--- src/rtl/comp_mult_drv.sv ---
// comp_mult_drv: initiator-side driver for the complex multiplier's val-rdy interface.
// Packs four upstream words into one operand transaction and returns the result as xr then yr.
module comp_mult_drv #(
    parameter int DWIDTH    = 8,
    parameter int TIMEOUT   = 64,
    parameter int CNT_WIDTH = 8
) (
    input  logic                      clk,
    input  logic                      rst_n,
    input  logic                      sw_rst,
    input  logic                      in_val,
    output logic                      in_rdy,
    input  logic [DWIDTH-1:0]         in_data,
    output logic                      op_val,
    input  logic                      op_rdy,
    output logic [4*DWIDTH-1:0]       op_data,
    input  logic                      res_val,
    output logic                      res_rdy,
    input  logic [4*(DWIDTH+1)-1:0]   res_data,
    output logic                      out_val,
    input  logic                      out_rdy,
    output logic [2*(DWIDTH+1)-1:0]   out_data,
    output logic                      busy,
    output logic [CNT_WIDTH-1:0]      txn_cnt,
    output logic                      err
);
    localparam int RW = 2*(DWIDTH+1);
    localparam int WW = TIMEOUT > 1 ? $clog2(TIMEOUT) : 1;
    localparam logic [WW-1:0] TLIM = WW'(TIMEOUT > 0 ? TIMEOUT-1 : 0);

    typedef enum logic [2:0] {COLLECT, ISSUE, WAIT, SEND_RE, SEND_IM} state_t;

    state_t          state;
    logic [1:0]      idx;
    logic [2*RW-1:0] res;
    logic [WW-1:0]   wd;

    assign in_rdy   = state == COLLECT;
    assign op_val   = state == ISSUE;
    assign res_rdy  = state == WAIT;
    assign out_val  = state == SEND_RE || state == SEND_IM;
    assign busy     = state != COLLECT || idx != 2'd0;
    assign out_data = state == SEND_RE ? res[2*RW-1:RW] : state == SEND_IM ? res[RW-1:0] : '0;

    always_ff @(posedge clk or negedge rst_n) begin
        if (!rst_n) begin
            state   <= COLLECT;
            idx     <= 2'd0;
            op_data <= '0;
            res     <= '0;
            wd      <= '0;
            txn_cnt <= '0;
            err     <= 1'b0;
        end else if (sw_rst) begin
            state   <= COLLECT;
            idx     <= 2'd0;
            op_data <= '0;
            res     <= '0;
            wd      <= '0;
            txn_cnt <= '0;
            err     <= 1'b0;
        end else begin
            case (state)
                COLLECT: if (in_val) begin
                    // word 0 (x1) lands in the MSBs
                    op_data[(3-int'(idx))*DWIDTH +: DWIDTH] <= in_data;
                    idx <= idx + 2'd1;
                    if (idx == 2'd3) state <= ISSUE;
                end
                ISSUE: if (op_rdy) begin
                    wd    <= '0;
                    state <= WAIT;
                end
                WAIT: begin
                    // a result arriving in the limit cycle still wins over the timeout
                    if (res_val) begin
                        res   <= res_data;
                        state <= SEND_RE;
                    end else if (TIMEOUT != 0 && wd == TLIM) begin
                        err   <= 1'b1;
                        state <= COLLECT;
                    end else begin
                        wd <= wd + 1'b1;
                    end
                end
                SEND_RE: if (out_rdy) state <= SEND_IM;
                SEND_IM: if (out_rdy) begin
                    txn_cnt <= txn_cnt + 1'b1;
                    state   <= COLLECT;
                end
                default: state <= COLLECT;
            endcase
        end
    end
endmodule

--- config.mk ---
export PLATFORM = asap7
export DESIGN_NAME = comp_mult_drv
export DESIGN_NICKNAME = d
export VERILOG_FILES = /design/src/rtl/comp_mult_drv.sv
export SDC_FILE = /design/constraint.sdc
export NUM_CORES = 1
export LEC_CHECK = 0
export BUFFER_PORTS_ARGS = -buffer_cell BUFx2_ASAP7_75t_R
export CAP_MARGIN = 30
export CORE_ASPECT_RATIO = 0.7
export CORE_MARGIN = 1
export CORE_UTILIZATION = 61
export CORNER = WC
export CTS_CLUSTER_SIZE = 8
export DETAILED_ROUTE_END_ITERATION = 8
export PLACE_DENSITY = 0.9
export SLEW_MARGIN = 15
export SYNTH_ARGS = -nofsm -noshare
export SYNTH_HDL_FRONTEND = slang
export SYNTH_SLANG_ARGS = --single-unit
--- constraint.sdc ---
# times in ps, capacitances in fF
create_clock -name clk -period 1190 [get_ports clk]
set_input_delay 238 -clock clk [delete_from_list [all_inputs] [get_ports clk]]
set_output_delay 238 -clock clk [all_outputs]
set_load 0.5 [all_outputs]
==> results of run 1 <==
==> per-layer routing <==
layer  up-vias  routed length (um)  GRT usage, %
M5           0                  70          3.29
M1        1735                   -             -
M2        2564                 465          22.5
M7           -                   0             0
M4          75                 148          3.24
M6           0                   0             0
M3         384                 628          18.7
==> cell usage in the layout, fill, tap and decap left out, types with 2 or more instances in the layout <==
cell type / Yosys / routed
AND2x2: 5 / 5
NAND2x2: 2 / 2
OAI22x1: 18 / 18
AO21x1: 14 / 14
OR2x2: 7 / 7
DFFASRHQNx1: 88 / 88
AND3x1: 12 / 12
XNOR2x2: 3 / 3
CKINVDCx6p67: 0 / 2
OA21x2: 4 / 4
BUFx2: 64 / 116
TIEHIx1: 1 / 88
BUFx4: 0 / 10
OAI21x1: 13 / 13
OA211x2: 70 / 70
INVx1: 53 / 52
NAND2x1: 68 / 68
OR3x1: 17 / 17
OR5x1: 2 / 2
NOR2x1: 3 / 3
INVx5: 0 / 3
OR4x1: 3 / 3
==> worst min path at each step <==
stage                                 start                end  slack (ps)  cells past startpoint
after CTS                 wd[5]$_DFFE_PN0P_  wd[5]$_DFFE_PN0P_          81                      1
final                     wd[5]$_DFFE_PN0P_  wd[5]$_DFFE_PN0P_          81                      1
after detailed placement  wd[5]$_DFFE_PN0P_  wd[5]$_DFFE_PN0P_          82                      1
after global placement    wd[5]$_DFFE_PN0P_  wd[5]$_DFFE_PN0P_          81                      1
after floorplan           wd[5]$_DFFE_PN0P_  wd[5]$_DFFE_PN0P_          77                      1
after global routing      wd[5]$_DFFE_PN0P_  wd[5]$_DFFE_PN0P_          85                      1
==> Yosys cell counts, drive strengths merged, types with 5 or more instances <==
cell type / n
AND2: 5
AND3: 12
AO21: 14
BUF: 104
DFFASRHQN: 88
INV: 53
NAND2: 70
OA211: 70
OAI21: 13
OAI22: 18
OR2: 7
OR3: 17
==> final cells by class <==
class / count / area (sq um) / area share, %
clock buffers: 9 / 0.919 / 1.16
inverters: 53 / 2.33 / 2.94
flip-flops and latches: 88 / 33.4 / 42.1
repair buffers: 120 / 9.03 / 11.4
multi-input cells: 249 / 26.2 / 33.0
tie cells: 88 / 3.85 / 4.86
clock inverters: 7 / 1.68 / 2.12
well taps: 66 / 1.92 / 2.43
==> flip-flops by register name (all words and copies together), names as in the netlist <==
name / count
res: 36
state: 3
txn_cnt: 8
op_data: 32
idx: 2
wd: 6
err: 1
==> kinds of logic after synthesis <==
group                  after synthesis  synth area share (%)
buffers and inverters              157                  17.7
AO/OA/AOI/OAI                      125                  20.5
AND/OR/NAND/NOR                    121                  15.0
flip-flops                          88                  46.1
XOR/XNOR                             3                 0.665
other                                1                0.0604
==> per-stage QoR <==
stage | instance area [sq um] | hold slack [ps]
floorplan | 76.2 | 77.1
global placement | 76.3 | 81.3
detailed placement | 76.3 | 81.9
CTS | 78.9 | 81.2
global route | 79.3 | 85.1
finish | 79.3 | 81.5
==> power groups by stage <==
stage / sequential (mW) / combinational, mW / clock, mW
final: 0.0676 / 0.0598 / 0.0433
after global routing: 0.0683 / 0.0631 / 0.0456
after CTS: 0.0675 / 0.0594 / 0.0434
after detailed placement: 0.0690 / 0.0591 / 0
after global placement: 0.0685 / 0.0582 / 0
after floorplan: 0.0658 / 0.0657 / 0
==> flow_summary.ini, run 1 <==
[die]
dieArea_sq_um = 167
initial_core_util_pct = 62.7
io_pins = 115
dieWidth_um = 15.0
num_rows = 33
die_y_um = 11.1
core-area_sq_um = 115

[routing]
drt_iter0_drc = 127
detail_route.wl_per_cell_um = 1.93
vias = 4758
firstDrtPassIters = 4
via_per_inst = 7.00
drc_errors = 0
antenna_left = 0
drt-total-wl_mm = 1.31

[clock_tree]
root_buffer = BUFx4
cts_buffer_depth = 2
numClockSinks = 88
clkTransAtPathRegs_ps = 47
holdBufCountCts = 0
cts_setup_buffers = 0
cts_resized = 0
numCtsBuffers = 9
htree_levels = 3
clock_latency_ps = 96
tritoncts = built

[global_route]
grt_max_degree = 73
grtUsageTotal_pct = 9.66
grt_remaining_overflow = 0
grt_pass1_vias = 4444
grt_pass1_wl_mm = 2.12

[setup_path]
reg2reg_from = state[1]$_DFFE_PN0P_
cpPeakStageDelay_ps = 156
path_max_fanout = 22
cp.buffers_inverters = 3
path_cells = INVx1 > OR3x1 > BUFx2 > OAI22x1 > BUFx2
ff2ff_setup_slack_ps = 653
cp-start-kind = register
crit_family = buffers and inverters
slowest_stage = DFFASRHQNx1
critical_path.most_common_cell = BUFx2
cp_data_arrival_time_ps = 548
reg2regPathDepth = 6
timing.rr.end = state[1]$_DFFE_PN0P_
required_ps = 952
crit_cells = 5
crit_end = out_data[15]
startpoint = state[1]$_DFFE_PN0P_
critPathKind = reg -> out
endpoint_kind = output port

[placed_design]
globalplace.congestion = 0.578
place_inst = 662
hpwlAfterDp_um = 948
place_ws_ps = 446
numPortBuffers = 114

[synth]
ys_seq_area_share_pct = 46.1
yosysWarnings = 1
syn_inst = 495
synth_area_leaders = DFFASRHQNx1, OA211x2, NAND2x1
synth-async-reset-ratio_pct = 100
syn_area_per_cell_sq_um = 0.146
synth_area_sq_um = 72.4
ys_ff_latch = 88
synth_flop_cell = DFFASRHQNx1
yosysUniqueCellTypes = 30
synth_top_area_share_pct = 46.1
synth_largest_area_cell = DFFASRHQNx1

[cells_and_area]
final_util_pct = 68.6
syn_to_final_growth_pct = 9.48
final_layout_size_suffix_gt1_share_pct = 37.6
finalNetCount = 660
nFillCells = 563
instances_no_fill = 680
diodes = 0

[run_status]
status = completed

[run]
cap_violations = 0

[timing]
slew_viol_final = 0
fmax_mhz = 1270
period_minus_slack_ps = 786
clock_skew_ps = 7.96
final_hold_viol_count = 0
period_share_pct = 66.1
slew_headroom_pct = 34.2
tightest_slew_ps = 211
fin_ws_ps = 404
rsz0062_at_grt = no
setup_viol = 0
fin_setup_tns_ps = 0

[power_and_ir_drop]
powerDensity_mw_per_mm2 = 2150
p_seq_share_pct = 39.6
power_mw = 0.171
p_leak_nw = 847
pwr-share-clk_pct = 25.4
p_sw_share_pct = 39.6
peakVddDrop_mv = 0.831
comb_power_share_pct = 35.0
p_int_mw = 0.102
switchingPower_mw = 0.0676

[worst_hold_path]
hold_path.class = reg -> reg
(Power assumes the default switching activity.)
==> run 2, diff against run 1 <==
--- a/config.mk
+++ b/config.mk
@@ -5,15 +5,16 @@
 export SDC_FILE = /design/constraint.sdc
 export NUM_CORES = 1
 export LEC_CHECK = 0
+export ABC_AREA = 1
 export BUFFER_PORTS_ARGS = -buffer_cell BUFx2_ASAP7_75t_R
 export CAP_MARGIN = 30
 export CORE_ASPECT_RATIO = 0.7
 export CORE_MARGIN = 1
-export CORE_UTILIZATION = 61
+export CORE_UTILIZATION = 56
 export CORNER = WC
 export CTS_CLUSTER_SIZE = 8
 export DETAILED_ROUTE_END_ITERATION = 8
-export PLACE_DENSITY = 0.9
+export PLACE_DENSITY = 0.84
 export SLEW_MARGIN = 15
 export SYNTH_ARGS = -nofsm -noshare
 export SYNTH_HDL_FRONTEND = slang
==> constraint.sdc (replaced) <==
# times in ps, capacitances in fF
create_clock -name clk -period 812 [get_ports clk]
set_input_delay 162.4 -clock clk [delete_from_list [all_inputs] [get_ports clk]]
set_output_delay 162.4 -clock clk [all_outputs]
set_load 0.5 [all_outputs]
==> flow_summary.ini, run 2 <==
[power_and_ir_drop]
p_leak_nw = 835
peakVddDrop_mv = 1.14
p_int_mw = 0.132
switchingPower_mw = 0.0921
powerDensity_mw_per_mm2 = 2740
pwr-share-clk_pct = 26.1
p_seq_share_pct = 38.9
p_sw_share_pct = 40.9
comb_power_share_pct = 35.0

[timing]
fmax_mhz = 1420
fin_setup_tns_ps = 0
period_share_pct = 86.5
tightest_slew_ps = 224
slew_headroom_pct = 29.8
clock_skew_ps = 6.60
setup_viol = 0
rsz0062_at_grt = no
period_minus_slack_ps = 703
slew_viol_final = 0
final_hold_viol_count = 0

[clock_tree]
cts_resized = 0
holdBufCountCts = 0
tritoncts = built
root_buffer = BUFx4
numClockSinks = 88
numCtsBuffers = 9
cts_setup_buffers = 0
clock_latency_ps = 95
cts_buffer_depth = 2
clkTransAtPathRegs_ps = 42
htree_levels = 3

[cells_and_area]
largest_reg_flops = 36
final_common_cell = BUFx2
diodes = 0
final_layout_size_suffix_gt1_share_pct = 25.8
regMostFlops = res
largestRegisters = res: 36 flops, op_data: 32 flops, txn_cnt: 8 flops
nFillCells = 595
layout_common_cells = BUFx2, INVx1, DFFASRHQNx1, TIEHIx1, AND3x1
multiInputGateArea_sq_um = 27.1
fin_area_sq_um = 82.3
regArea_sq_um = 33.4
syn_to_final_growth_pct = 20.2
finalNetCount = 724

[die]
dieArea_sq_um = 171
io_pins = 115
num_rows = 33
initial_core_util_pct = 58.3
core-area_sq_um = 117
dieWidth_um = 15.2
die_y_um = 11.2

[routing]
antenna_left = 0
firstDrtPassIters = 4
via_per_inst = 6.90
vias = 5130
detail_route.wl_per_cell_um = 1.94
drt_iter0_drc = 166
drc_errors = 0
drt-total-wl_mm = 1.44

[setup_path]
cp-start-kind = register
cp_data_arrival_time_ps = 540
critPathKind = reg -> out
required_ps = 650
endpoint_kind = output port
path_max_fanout = 22

[synth]
ys_seq_area_share_pct = 48.8
yosysWarnings = 1
yosysUniqueCellTypes = 27
syn_inst = 494
synth.most_common_cell = INVx1
ys_top_cells_by_count = INVx1, DFFASRHQNx1, AND3x1, AO21x1, BUFx2
syn_area_per_cell_sq_um = 0.138
synth_flop_cell = DFFASRHQNx1
ys_ff_latch = 88
synth_area_leaders = DFFASRHQNx1, INVx1, OAI22x1
synth_largest_area_cell = DFFASRHQNx1
synth_area_sq_um = 68.4
synth_top_area_share_pct = 48.8
synth-async-reset-ratio_pct = 100

[global_route]
grt_pass1_wl_mm = 2.27
grt_pass1_vias = 4552
grtUsageTotal_pct = 10.4
grt_remaining_overflow = 0
grt_max_degree = 67

[run]
cap_violations = 0

[placed_design]
placed_area_sq_um = 79.7
numPortBuffers = 114
hpwlAfterDp_mm = 1.10
globalplace.congestion = 0.613

[worst_hold_path]
hold_path.class = in -> async

[run_status]
status = completed
-- run 2: cell count changes after synthesis, moves of 8 or more --
| cell | before | now |
|---|---|---|
| AND2x2 | 5 | 16 |
| AND3x1 | 12 | 42 |
| AO21x1 | 14 | 41 |
| AO32x1 | 1 | 18 |
| BUFx2 | 64 | 37 |
| BUFx6f | 31 | 2 |
| INVx1 | 53 | 104 |
| NAND2x1 | 68 | 25 |
| NAND3x1 | 0 | 10 |
| NOR2x1 | 3 | 35 |
| OA211x2 | 70 | 0 |
| OAI22x1 | 18 | 26 |
| OR3x1 | 17 | 1 |
-- run 2: stage by stage --
step	util, %	hold WS [ps]	setup slack, ps	cells	power [mW]
after detailed placement	67.9	83.7	221	726	0.167
after CTS	69.5	83.3	115	742	0.225
after global placement	67.9	84.2	239	726	0.166
after floorplan	-	80.8	334	581	0.151
final	70.1	58.5	109	744	0.225
after global routing	70.1	51.0	95.8	744	0.234
-- run 2: path summary, 6_finish.rpt --
path                                      endpoint  slack [ps]                    start  cells after the start
setup / recovery                      out_data[12]         109     state[2]$_DFFE_PN0P_                      3
hold / removal             op_data[23]$_DFFE_PN0P_          58                    rst_n                      1
setup reg to reg            txn_cnt[5]$_DFFE_PN0P_         244     state[2]$_DFFE_PN0P_                      6
hold reg to reg            op_data[17]$_DFFE_PN0P_          83  op_data[17]$_DFFE_PN0P_                      1
max in group asynchronous   txn_cnt[7]$_DFFE_PN0P_         537                    rst_n                      4
min in group clk           op_data[17]$_DFFE_PN0P_          83  op_data[17]$_DFFE_PN0P_                      1
-- run 2: worst max-delay path, cell delays in order, from the launching register on --
cell and delay, ps:
DFFASRHQNx1 176, NOR2x1 148, AO32x1 86, BUFx2 32
-- run 2: logic make-up (layout without fill, tap and decap cells) --
kind of cell              after synthesis  in the layout  share of synthesized area, %
buffers and inverters                 147            244                          11.5
and+or+nand+nor                       141            141                          20.1
AOI/OAI and AO/OA                     115            115                          19.1
DFF                                    88             88                          48.8
xor gates and xnor gates                2              2                         0.469
other                                   1             88                        0.0639
-- run 2: layer usage --
| metal | vias up | global-route usage, % | routed length (um) |
|---|---|---|---|
| M1 | 1845 | - | - |
| M2 | 2690 | 26.8 | 500 |
| M3 | 514 | 17.7 | 629 |
| M4 | 81 | 3.72 | 241 |
| M5 | 0 | 3.25 | 71 |
| M6 | 0 | 0 | 0 |
| M7 | - | 0 | 0 |
-- run 2: area by class of cell --
| type | count | share of cell area, % |
|---|---|---|
| sequential | 88 | 40.6 |
| multi-input combinational | 258 | 33.0 |
| timing repair buffer | 122 | 11.4 |
| inverter | 106 | 5.69 |
| tie | 88 | 4.68 |
| tap | 66 | 2.34 |
| clock buffer | 11 | 1.45 |
| clock inverter | 5 | 0.833 |
-- run 2: power by group through the flow --
stage / Clock [mW] / Combinational, mW / Sequential (mW)
2_1_floorplan: 0 / 0.0639 / 0.0869
3_3_place_gp: 0 / 0.0762 / 0.0893
3_5_place_dp: 0 / 0.0774 / 0.0896
4_1_cts: 0.0593 / 0.0777 / 0.0876
5_1_grt: 0.0626 / 0.0827 / 0.0884
6_report: 0.0586 / 0.0788 / 0.0876
